===== src/rtl/hamming_pkg.sv =====
// Shared definitions for the 12-bit Hamming (8 data + 4 parity) codec:
// widths, bit-position tables and the syndrome-to-error-index map.
package hamming_pkg;

    localparam int unsigned CW_W   = 12;
    localparam int unsigned DATA_W = 8;

    typedef logic [3:0] syndrome_t;

    // Codeword positions holding d0..d7 and the four parity bits.
    localparam logic [3:0] DATA_IDX [DATA_W] = '{4'd2, 4'd4, 4'd5, 4'd6, 4'd8, 4'd9, 4'd10, 4'd11};
    localparam logic [3:0] PAR_IDX  [4]      = '{4'd0, 4'd1, 4'd3, 4'd7};

    typedef struct packed {
        logic       valid;  // syndrome points at a single codeword bit
        logic [3:0] idx;    // position of that bit
    } syn_idx_t;

    // Map a syndrome to the codeword bit to flip; 0000 and 1100..1110 are not mapped.
    function automatic syn_idx_t syn2idx(input syndrome_t s);
        syn_idx_t r;
        r.valid = 1'b1;
        r.idx   = '0;
        case (s)
            4'b0001: r.idx = 4'd0;
            4'b0011: r.idx = 4'd1;
            4'b0010: r.idx = 4'd2;
            4'b0111: r.idx = 4'd3;
            4'b0100: r.idx = 4'd4;
            4'b0101: r.idx = 4'd5;
            4'b0110: r.idx = 4'd6;
            4'b1111: r.idx = 4'd7;
            4'b1000: r.idx = 4'd8;
            4'b1001: r.idx = 4'd9;
            4'b1010: r.idx = 4'd10;
            4'b1011: r.idx = 4'd11;
            default: r.valid = 1'b0;
        endcase
        return r;
    endfunction

endpackage


===== src/rtl/hamming_syndrome_calc.sv =====
// Combinational syndrome generator for a 12-bit codeword; shared with scrub logic.
module hamming_syndrome_calc
    import hamming_pkg::*;
(
    input  logic [CW_W-1:0] cw_i,
    output syndrome_t       syn_o
);

    // Parity checks over the bit groups covered by each syndrome bit.
    always_comb begin
        syn_o[0] = cw_i[0] ^ cw_i[1] ^ cw_i[3] ^ cw_i[5] ^ cw_i[7] ^ cw_i[9] ^ cw_i[11];
        syn_o[1] = cw_i[1] ^ cw_i[2] ^ cw_i[3] ^ cw_i[6] ^ cw_i[7] ^ cw_i[10] ^ cw_i[11];
        syn_o[2] = cw_i[3] ^ cw_i[4] ^ cw_i[5] ^ cw_i[6] ^ cw_i[7];
        syn_o[3] = cw_i[7] ^ cw_i[8] ^ cw_i[9] ^ cw_i[10] ^ cw_i[11];
    end

endmodule


===== src/rtl/hamming_decoder.sv =====
// Two-stage pipelined SEC Hamming decoder (syndrome stage, correct/flag stage)
// with valid/ready on both sides. Define HAMMING_DEC_ERR_CNT_EN to add the
// saturating corrected/uncorrectable error counters and their cnt_clr input.
module hamming_decoder
    import hamming_pkg::*;
#(
    parameter int unsigned PIPE_STAGES = 2,
    parameter int unsigned CNT_W       = 16
) (
    input  logic              clk,
    input  logic              rst_n,
    input  logic              in_valid,
    output logic              in_ready,
    input  logic [CW_W-1:0]   codeword_in,
    output logic              out_valid,
    input  logic              out_ready,
    output logic [DATA_W-1:0] data_out,
    output logic              single_err,
    output logic              uncorr_err,
    output syndrome_t         syndrome_out
`ifdef HAMMING_DEC_ERR_CNT_EN
    ,
    input  logic              cnt_clr,
    output logic [CNT_W-1:0]  corr_cnt,
    output logic [CNT_W-1:0]  uncorr_cnt
`endif
);

    if (PIPE_STAGES != 2) begin : g_bad_depth
        $error("hamming_decoder: PIPE_STAGES must be 2");
    end
    if (CNT_W == 0) begin : g_bad_cnt_w
        $error("hamming_decoder: CNT_W must be non-zero");
    end

    logic              s1_valid_q, s1_valid_d;
    logic [CW_W-1:0]   s1_cw_q, s1_cw_d;
    syndrome_t         s1_syn_q, s1_syn_d;
    logic              out_valid_q, out_valid_d;
    logic [DATA_W-1:0] data_q, data_d;
    logic              single_q, single_d;
    logic              uncorr_q, uncorr_d;
    syndrome_t         syn_q, syn_d;

    syndrome_t         syn_w;
    logic              stage2_free;
    logic              accept;
    syn_idx_t          idx_r;
    logic [CW_W-1:0]   cw_fix;
    logic [DATA_W-1:0] fix_data;
    logic              fix_single;
    logic              fix_uncorr;

    hamming_syndrome_calc u_syn (
        .cw_i  (codeword_in),
        .syn_o (syn_w)
    );

    assign stage2_free = !out_valid_q | out_ready;
    assign in_ready    = !s1_valid_q | stage2_free;
    assign accept      = in_valid & in_ready;

    // Correct the stage-1 word and classify its syndrome.
    always_comb begin
        idx_r  = syn2idx(s1_syn_q);
        cw_fix = s1_cw_q;
        if (idx_r.valid) begin
            cw_fix[idx_r.idx] = ~cw_fix[idx_r.idx];
        end
        fix_data = '0;
        for (int unsigned i = 0; i < DATA_W; i++) begin
            fix_data[i] = cw_fix[DATA_IDX[i]];
        end
        fix_single = idx_r.valid;
        fix_uncorr = !idx_r.valid && (s1_syn_q != '0);
    end

    // Pipeline advance: stage 1 loads on accept, stage 2 loads whenever it is free.
    always_comb begin
        s1_valid_d  = s1_valid_q;
        s1_cw_d     = s1_cw_q;
        s1_syn_d    = s1_syn_q;
        out_valid_d = out_valid_q;
        data_d      = data_q;
        single_d    = single_q;
        uncorr_d    = uncorr_q;
        syn_d       = syn_q;

        if (accept) begin
            s1_valid_d = 1'b1;
            s1_cw_d    = codeword_in;
            s1_syn_d   = syn_w;
        end else if (stage2_free) begin
            s1_valid_d = 1'b0;
        end

        // A bubble load clears the flags; data and syndrome keep their last value.
        if (stage2_free) begin
            out_valid_d = s1_valid_q;
            single_d    = 1'b0;
            uncorr_d    = 1'b0;
            if (s1_valid_q) begin
                data_d   = fix_data;
                single_d = fix_single;
                uncorr_d = fix_uncorr;
                syn_d    = s1_syn_q;
            end
        end
    end

    // Pipeline registers.
    always_ff @(posedge clk or negedge rst_n) begin
        if (!rst_n) begin
            s1_valid_q  <= 1'b0;
            s1_cw_q     <= '0;
            s1_syn_q    <= '0;
            out_valid_q <= 1'b0;
            data_q      <= '0;
            single_q    <= 1'b0;
            uncorr_q    <= 1'b0;
            syn_q       <= '0;
        end else begin
            s1_valid_q  <= s1_valid_d;
            s1_cw_q     <= s1_cw_d;
            s1_syn_q    <= s1_syn_d;
            out_valid_q <= out_valid_d;
            data_q      <= data_d;
            single_q    <= single_d;
            uncorr_q    <= uncorr_d;
            syn_q       <= syn_d;
        end
    end

    assign out_valid    = out_valid_q;
    assign data_out     = data_q;
    assign single_err   = single_q;
    assign uncorr_err   = uncorr_q;
    assign syndrome_out = syn_q;

`ifdef HAMMING_DEC_ERR_CNT_EN
    logic [CNT_W-1:0] corr_cnt_q, corr_cnt_d;
    logic [CNT_W-1:0] uncorr_cnt_q, uncorr_cnt_d;
    logic             out_hs;

    assign out_hs = out_valid_q & out_ready;

    // Saturating error counters; clear wins over a same-cycle increment.
    always_comb begin
        corr_cnt_d   = corr_cnt_q;
        uncorr_cnt_d = uncorr_cnt_q;
        if (cnt_clr) begin
            corr_cnt_d   = '0;
            uncorr_cnt_d = '0;
        end else if (out_hs) begin
            if (single_q && (corr_cnt_q != '1)) begin
                corr_cnt_d = corr_cnt_q + 1'b1;
            end
            if (uncorr_q && (uncorr_cnt_q != '1)) begin
                uncorr_cnt_d = uncorr_cnt_q + 1'b1;
            end
        end
    end

    // Counter registers.
    always_ff @(posedge clk or negedge rst_n) begin
        if (!rst_n) begin
            corr_cnt_q   <= '0;
            uncorr_cnt_q <= '0;
        end else begin
            corr_cnt_q   <= corr_cnt_d;
            uncorr_cnt_q <= uncorr_cnt_d;
        end
    end

    assign corr_cnt   = corr_cnt_q;
    assign uncorr_cnt = uncorr_cnt_q;
`endif

endmodule


===== config.mk =====
export PLATFORM = ihp-sg13g2
export DESIGN_NAME = hamming_decoder
export DESIGN_NICKNAME = d
export VERILOG_FILES = /design/src/rtl/hamming_pkg.sv /design/src/rtl/hamming_syndrome_calc.sv /design/src/rtl/hamming_decoder.sv
export SDC_FILE = /design/constraint.sdc
export NUM_CORES = 1
export LEC_CHECK = 0
export BUFFER_PORTS_ARGS = -buffer_cell sg13g2_buf_2
export CAP_MARGIN = 0
export CORE_MARGIN = 20
export CORE_UTILIZATION = 53
export DETAILED_ROUTE_END_ITERATION = 7
export GPL_TIMING_DRIVEN = 0
export PLACE_DENSITY = 0.9
export RECOVER_POWER = 25
export SLEW_MARGIN = 20
export SYNTH_ARGS = -nofsm -noshare
export SYNTH_HDL_FRONTEND = slang
export SYNTH_SLANG_ARGS = --single-unit

===== constraint.sdc =====
create_clock -name clk -period 1 [get_ports clk]
set_clock_uncertainty 0.1 [all_clocks]
set_input_delay 0.1 -clock clk [delete_from_list [all_inputs] [get_ports clk]]
set_output_delay 0.1 -clock clk [all_outputs]
set_load 0.02 [all_outputs]

==> results of run 1 <==
[worst max-delay path: cells and delay by family (launching register included)]
kind	cells	cell delay [ps]
buffers and inverters	5	410
DFF	1	220
and+or+nand+nor	2	200
[power breakdown]
group	internal [W]	switching (W)
sequential	0.00184	0.000137
clock	0.000134	0.000220
combinational	0.000379	0.000352
total	0.00235	0.000710
[layer usage]
| layer | vias up | GRT usage (%) | routed length, µm |
|---|---|---|---|
| Metal1 | 542 | - | - |
| Metal2 | 469 | 14.3 | 2640 |
| Metal3 | 19 | 7.20 | 1830 |
| Metal4 | 0 | 0 | 94 |
| Metal5 | - | 0 | 0 |
[repair_timing]
item,4_1_cts,5_1_grt
setup buffers,1,6
setup endpoints to repair,16,16
gates resized for setup,5,10
hold endpoints to repair,10,1
pin swaps,1,5
hold buffers,10,1
[cells by family (layout without fill, tap and decap cells)]
family | Yosys count | after routing
flops | 28 | 28
simple gates | 36 | 36
xor+xnor | 24 | 24
buf+inv | 6 | 69
mux | 13 | 13
compound gates | 13 | 13
[area by class of cell]
type	count	area share, %
buffer	4	2.71
clock buffer	8	2.13
inverter	1	0.173
multi-input combinational	86	32.1
sequential	28	43.7
timing repair buffer	56	19.1
[state kept, by name, summed over array words and instances, names as in the netlist]
register	count
s1_syn_q	4
data_out	8
s1_valid_q	1
uncorr_err	1
single_err	1
out_valid	1
s1_cw_q	8
syndrome_out	4
[layout by cell type (no fill, tap or decap)]
cell / netlist / routed
buf_2: 1 / 37
mux2_1: 13 / 13
nand2b_1: 7 / 6
nor2_1: 12 / 12
dlygate4sd2_1: 0 / 1
nor4_1: 1 / 1
nand2_2: 1 / 2
xor2_1: 5 / 5
buf_4: 1 / 2
xnor2_1: 19 / 19
and2_2: 0 / 1
nand3b_1: 1 / 1
nor3_1: 3 / 3
dlygate4sd3_1: 0 / 10
inv_1: 1 / 1
o21ai_1: 6 / 6
buf_8: 3 / 5
a21oi_1: 7 / 7
dfrbpq_2: 0 / 3
buf_1: 0 / 13
nand2_1: 8 / 7
nand3_1: 1 / 1
nand2b_2: 0 / 1
nor2b_1: 1 / 1
dfrbpq_1: 28 / 25
[stage by stage]
step	hold slack, ps	power (W)	utilization (%)	instance area, µm²	TNS (ps)
floorplan	96.8	0.00240	-	2470	-167
global placement	171	0.00263	63.3	2750	0
detailed placement	176	0.00267	64.7	2810	-816
CTS	2.17	0.00303	70.2	3050	0
global route	99.3	0.00319	72.4	3150	-720
finish	97.8	0.00306	72.4	3150	-42.1
[worst paths after layout]
| path | startpoint | to | slack, ps | depth (start not counted) |
|---|---|---|---|---|
| setup / recovery | out_valid | s1_valid_q | -40 | 7 |
| hold / removal | codeword_in[10] | s1_syn_q[3] | 100 | 4 |
| setup reg to reg | out_valid | s1_valid_q | -40 | 7 |
| hold reg to reg | single_err | single_err | 190 | 2 |
| max in group asynchronous | rst_n | s1_syn_q[0] | 430 | 3 |
| min in group asynchronous | rst_n | uncorr_err | 280 | 3 |
==> results.toml, run 1 <==
[status]
outcome = "complete, but fails checks"
violations = "setup timing"

[synthesis]
synth_top_area_share_pct = 55.5
ys.warnings.count = 1
synth.ff_latch_count = 28
synth_comb_area_leader = "XOR/XNOR gates"
syn_area_um2 = 2470
synth.distinct_cells = 20
synthXorXnorAreaFrac_pct = 14.1
muxShareOfSynthArea_pct = 9.54
synth.most_common_cell = "dfrbpq_1"
yosys-top-cells-area = "dfrbpq_1 56%, xnor2_1 11%, mux2_1 9.5%, nor2_1 3.5%, xor2_1 2.9%"
synth_nets = 136
yosys-top-cells-count = "28 x dfrbpq_1, 19 x xnor2_1, 13 x mux2_1"
synth_cells = 120
synth-simple-area-share_pct = 12.0
syn_area_per_cell_um2 = 20.6
yosysTopAreaCell = "dfrbpq_1"
synth_compound_area_share_pct = 4.77
synthFlopType = "dfrbpq_1"
ys_seq_area_share_pct = 55.5

[flow_run]
cap_violations = 0

[cells_and_area]
multi_input_area_um2 = 1010
synthToLayoutAreaGrowth_pct = 27.4
drive_gt1_share_pct = 27.9
seqCellArea_um2 = 1380
diodes = 0
fillers = 193
final_cells = 183
num-nets-final = 198

[sta]
drv_fanout = 0
min_period_ps = 1040
rsz0062_at_grt = "yes"
hold_viol_final = 0
max_slew.worst_pin.slew_ps = 229
min_period_over_period_pct = 104
setup_slack_ps = -42.1
setup_violations = 1
fmax_mhz = 960
slew_headroom_pct = 90.9
maxSlewViolCount = 0

[clocking]
clk_pin_slew_ps = 70
cts_tree = "done"
ctsHtreeMaxLevel = 2
cts_max_path_buffers = 2
clock_latency_ps = 210
clock-root-buffer = "buf_2"
numClockSinks = 28
numCtsBuffers = 5

[floorplan]
ioPinCount = 32
fp.dieH_um = 108
core_area_um2 = 4350
die_w_um = 108
taps = 0
fp.dieArea_um2 = 11700
std_cell_rows = 17
initial_core_util_pct = 56.8

[critical_path]
worstSetupStartpointType = "flop"
cp_slowest_stage_delay_ps = 220
path_class = "reg -> reg"
cp-end-kind = "flop"
path_common_cell = "buf_1"
critPathMaxFanout = 4
crit_path_cell_trace = "nand3b_1 > buf_2 > buf_1 > buf_1 > buf_1 > buf_1 > nand2b_1"
cp_slowest_cell = "dfrbpq_2"
cp.arrival_ps = 1040
required_ps = 1000

[place]
hpwl_um = 3360
place_ws_ps = -93.1
placed_cells = 159
portBuffers = 31
place.gp.congestion = 0.528

[power_and_ir_drop]
max-vdd-ir-drop_uv = 7370
powerDensity_nw_per_um2 = 972
leakage_nw = 99.8

[route]
drcViolationCount = 0
initialDrtViolationCount = 95
drtAntennaViolNets = 0
dr.pass1.iters = 4
dr_total_vias = 1030
routed_wl_um = 4570
wl_per_cell_um = 24.9
via_per_inst = 5.63

[global_routing]
grt_usage_pct = 5.13
antenna_found_initial = 0
grt_pass1_vias = 1037
gr-total-overflow = 0
grt_pass1_wl_um = 6500
grt_max_degree = 9

[hold_path]
hold_class = "in -> reg"
No activity file was read; power rests on OpenSTA's default activity.
==> run 2: changes to the inputs <==
SETUP_SLACK_MARGIN = 0.5   (was not set)
clock period = 1.15 ns   (was 1 ns; I/O delays follow)
==> results.toml, run 2 (synthesis results as in run 1) <==
[global_routing]
gr-total-overflow = 0
antenna_found_initial = 0
grt_pass1_wl_um = 7500
grt_max_degree = 9
grt_usage_pct = 5.86
grt_pass1_vias = 1159

[sta]
drv_fanout = 0
max_slew.worst_pin.slew_ps = 228
maxSlewViolCount = 0
fmax_mhz = 976
min_period_ps = 1030
setup_violations = 0
setup_tns_ps = 0
rsz0062_at_grt = "yes"
hold_viol_final = 0
min_period_over_period_pct = 89.1
slew_headroom_pct = 90.9

[cells_and_area]
layout_commonest_cell = "buf_1"
final_cell_mix = "38 x buf_1, 24 x buf_2, 20 x dfrbpq_2, 19 x buf_8, 19 x xnor2_1"
num-nets-final = 217
diodes = 0
drive_gt1_share_pct = 44.1
synthToLayoutAreaGrowth_pct = 49.6
final_cells = 202

[clocking]
numClockSinks = 28
clk_pin_slew_ps = 80
ctsHtreeMaxLevel = 2
clock_latency_ps = 200
numCtsBuffers = 5
clock-root-buffer = "buf_2"
cts_max_path_buffers = 2
hold_buffers = 1
cts_tree = "done"

[power_and_ir_drop]
finalPower_w = 0.00321
leakage_nw = 82.2
powerDensity_nw_per_um2 = 869
max-vdd-ir-drop_uv = 6350

[place]
placed_cells = 159
portBuffers = 31
place.gp.congestion = 0.527
hpwl_um = 3360

[route]
wl_per_cell_um = 29.4
dr_total_vias = 1192
dr.pass1.iters = 4
initialDrtViolationCount = 118
via_per_inst = 5.90
routed_wl_um = 5930
drcViolationCount = 0
drtAntennaViolNets = 0

[critical_path]
required_ps = 940
critPathMaxFanout = 3
cp_slowest_cell = "dfrbpq_2"
cp.arrival_ps = 810
cp_slowest_stage_delay_ps = 210
path_class = "reg -> out"
worstSetupStartpointType = "flop"
crit_path_cell_trace = "nand3b_1 > buf_2 > buf_8"
cp-end-kind = "output pin"

[status]
outcome = "finished clean"

[hold_path]
hold_class = "in -> reg"

[floorplan]
die_w_um = 108
ioPinCount = 32
taps = 0
initial_core_util_pct = 56.8
core_area_um2 = 4350
std_cell_rows = 17
fp.dieH_um = 108
fp.dieArea_um2 = 11700

[flow_run]
cap_violations = 0
## run 2: changes by cell type in the layout (fill, tap and decap cells not counted), moves of 4 or more
cell	before	now
buf_1	13	38
dfrbpq_1	25	8
dfrbpq_2	3	20
buf_8	5	19
buf_2	37	24
dlygate4sd3_1	10	1
nor2_1	12	4
nor2_2	0	8
buf_16	0	5
nand2_1	7	3
nand2_2	2	6
## run 2: path summary, 6_finish.rpt
check	startpoint	end	slack, ps	cells after the start
max	out_valid	in_ready	120	3
min	codeword_in[9]	s1_cw_q[9]	2	2
max reg2reg	out_valid	s1_cw_q[11]	140	5
min reg2reg	uncorr_err	uncorr_err	230	2
max in group asynchronous	rst_n	s1_valid_q	560	3
min in group asynchronous	rst_n	data_out[6]	310	3
## run 2: final cells by class
cell class | count | area (µm²)
clock buffer | 8 | 67.1
buffer | 5 | 161
sequential | 28 | 1410
fill | 137 | 653
inverter | 1 | 18.1
timing repair buffer | 74 | 956
multi-input combinational | 86 | 1090
## run 2: timing repair
| item | CTS | global route |
|---|---|---|
| pin swaps | 1 | 1 |
| setup endpoints to repair | 42 | 43 |
| endpoints found under the hold margin | 4 | 5 |
| gates resized for setup | 43 | 13 |
| setup buffers | 23 | 11 |
## run 2: power by group
group	internal, W	total (W)	switching (W)
Clock	0.000117	0.000318	0.000201
Combinational	0.000660	0.00110	0.000442
Sequential	0.00163	0.00179	0.000158
Total	0.00241	0.00321	0.000801
## run 2: critical path, delay by kind of cell, from the launching register on
kind / cells / cell delay, ps
buf+inv: 2 / 220
flops: 1 / 210
simple gates: 1 / 170
## run 2: metrics by stage
stage	hold slack, ps	setup slack (ps)	instance area (µm²)	util (%)
2_1_floorplan	112	129	2600	-
3_3_place_gp	173	216	2880	66.3
3_5_place_dp	183	-36.4	2940	67.7
4_1_cts	-5.85	194	3540	81.4
5_1_grt	-20.1	50.7	3700	85.0
6_report	2.04	125	3700	85.0
## run 2: metal layers
metal	routed length, µm	vias up	part of all wire (%)	track usage (%)
Metal1	-	578	-	-
Metal2	3180	560	54	15.9
Metal3	2430	54	41	8.49
Metal4	315	0	5.3	0
Metal5	0	-	0	0
==> run 3: changes to the inputs <==
ABC_AREA = 1   (was not set)
CORE_UTILIZATION = 55   (was 53)
==> results.toml, run 3 <==
[critical_path]
critPathMaxFanout = 5
cp-end-kind = "flop"
cp.arrival_ps = 1540
worstSetupStartpointType = "flop"
required_ps = 1160
path_class = "reg -> reg"

[clocking]
clock_latency_ps = 220
cts_max_path_buffers = 2
clk_pin_slew_ps = 50
cts_tree = "done"
ctsHtreeMaxLevel = 3
numClockSinks = 32
numCtsBuffers = 9
clock-root-buffer = "buf_4"

[synthesis]
yosysTopAreaCell = "dfrbpq_1"
ys_seq_area_share_pct = 50.0
synth_compound_area_share_pct = 10.5
synthFlopType = "dfrbpq_1"
synth_nets = 224
synth_top_area_share_pct = 50.0
yosys-top-cells-area = "dfrbpq_1 50%, nand2_1 8.6%, xnor2_1 7.9%, nor2_1 5.3%, a21oi_1 5.2%"
synth.most_common_cell = "nand2_1"
muxShareOfSynthArea_pct = 2.31
synth_comb_area_leader = "simple AND/OR/NAND/NOR gates"
yosys-top-cells-count = "37 x nand2_1, 32 x dfrbpq_1, 23 x nor2_1"
synth_cells = 208
synth-simple-area-share_pct = 21.8
syn_area_per_cell_um2 = 15.1
ys.warnings.count = 1
syn_area_um2 = 3140
synthXorXnorAreaFrac_pct = 8.80
synth.distinct_cells = 20
synth.ff_latch_count = 32

[floorplan]
taps = 0
fp.dieH_um = 116
initial_core_util_pct = 58.3
ioPinCount = 32
die_w_um = 116
core_area_um2 = 5380
std_cell_rows = 19
fp.dieArea_um2 = 13300

[global_routing]
grt_pass1_vias = 1858
grt_max_degree = 9
gr-total-overflow = 0
antenna_found_initial = 0
grt_usage_pct = 9.07
grt_pass1_wl_um = 13200

[route]
dr.pass1.iters = 5
dr_total_vias = 2240
wl_per_cell_um = 33.8
routed_wl_um = 11200
drcViolationCount = 0
drtAntennaViolNets = 0
via_per_inst = 6.77
initialDrtViolationCount = 263

[hold_path]
hold_class = "in -> reg"

[sta]
slew_headroom_pct = 89.0
min_period_over_period_pct = 133
max_slew.worst_pin.slew_ps = 276
hold_slack_ps = -2.08
min_period_ps = 1530
fmax_mhz = 655
setup_slack_ps = -376
rsz0062_at_grt = "yes"
hold_viol_final = 2
maxSlewViolCount = 0
setup_violations = 22
drv_fanout = 0

[cells_and_area]
final_cells = 331
design_area_um2 = 5020
final_cell_mix = "60 x buf_1, 26 x buf_2, 25 x nand2_1, 24 x buf_8, 19 x dfrbpq_2"
post-route-util_pct = 93.4
synthToLayoutAreaGrowth_pct = 60.2
drive_gt1_share_pct = 40.2
num-nets-final = 342
regMostFlops = "s1_cw_q"
fillers = 110
layout_commonest_cell = "buf_1"
largest_reg_flops = 12
diodes = 0

[status]
outcome = "complete, but fails checks"
violations = "hold timing, setup timing"

[place]
hpwl_um = 4630
place.gp.congestion = 0.505
portBuffers = 31
place_area_um2 = 3660
place_ws_ps = -408
placed_cells = 250

[flow_run]
cap_violations = 0

[power_and_ir_drop]
leakage_nw = 87.6
powerDensity_nw_per_um2 = 952
max-vdd-ir-drop_uv = 10600
-- run 3: cell count changes in the layout (fill, tap and decap cells not counted), sizes merged, moves of 6 or more --
cell / previous run / this run
nand2b: 7 / 1
a21oi: 7 / 18
nand3: 1 / 16
nand2: 9 / 41
o21ai: 6 / 17
buf: 86 / 129
nor2: 12 / 23
inv: 1 / 25
mux2: 13 / 4
-- run 3: final timing paths --
kind	startpoint	endpoint	slack, ps	cells past startpoint
setup / recovery	s1_syn_q[2]	data_out[1]	-380	11
hold / removal	codeword_in[4]	s1_cw_q[4]	-2	3
setup reg to reg	s1_syn_q[2]	data_out[1]	-380	11
hold reg to reg	s1_syn_q[3]	syndrome_out[3]	250	2
max in group asynchronous	rst_n	s1_valid_q	290	4
min in group asynchronous	rst_n	syndrome_out[3]	140	2
-- run 3: layer usage --
layer / vias to the layer above / routed length (µm) / global-route usage [%]
Metal1: 934 / - / -
Metal3: 239 / 4260 / 11.8
Metal2: 1049 / 5000 / 24.5
Metal5: - / 53 / 0
Metal4: 18 / 1880 / 1.90
-- run 3: kinds of logic after synthesis --
group,after synthesis
buffers and inverters,31
AOI/OAI and AO/OA,36
DFF,32
xor gates and xnor gates,19
muxes,4
and+or+nand+nor,86
-- run 3: where the power goes --
part	internal (W)	switching, W
Combinational	0.00102	0.00103
Clock	0.000355	0.000322
Sequential	0.00188	0.000166
-- run 3: worst max-delay path: stages, from the launching register on --
cell	delay [ps]
dfrbpq_2	240
inv_4	40
nand2_2	50
nand3_1	190
nand2_2	130
inv_4	60
o21ai_1	140
nand2_2	140
nand2b_2	90
nand3_1	100
nand2_1	50
nand2_1	60
-- run 3: what timing repair did --
action                     4_1_cts  5_1_grt
gates cloned                     0        0
pin swaps                       11       10
setup buffers                   37       28
hold endpoints to repair         5        3
resized for setup               80       18
setup endpoints to repair       56       56
-- run 3: layout make-up --
type	instances	area [µm²]	share of cell area [%]
Sequential cell	32	1600	31.9
Multi-Input combinational cell	145	1500	29.9
Timing Repair Buffer	107	1430	28.5
Clock buffer	16	181	3.61
Inverter	25	156	3.11
Buffer	6	147	2.93
-- run 3: through the flow --
step           TNS, ps  power (W)
2_1_floorplan     -224    0.00265
3_3_place_gp     -1330    0.00293
3_5_place_dp     -5500    0.00299
4_1_cts          -1410    0.00423
5_1_grt          -4470    0.00492
6_report         -3130    0.00478
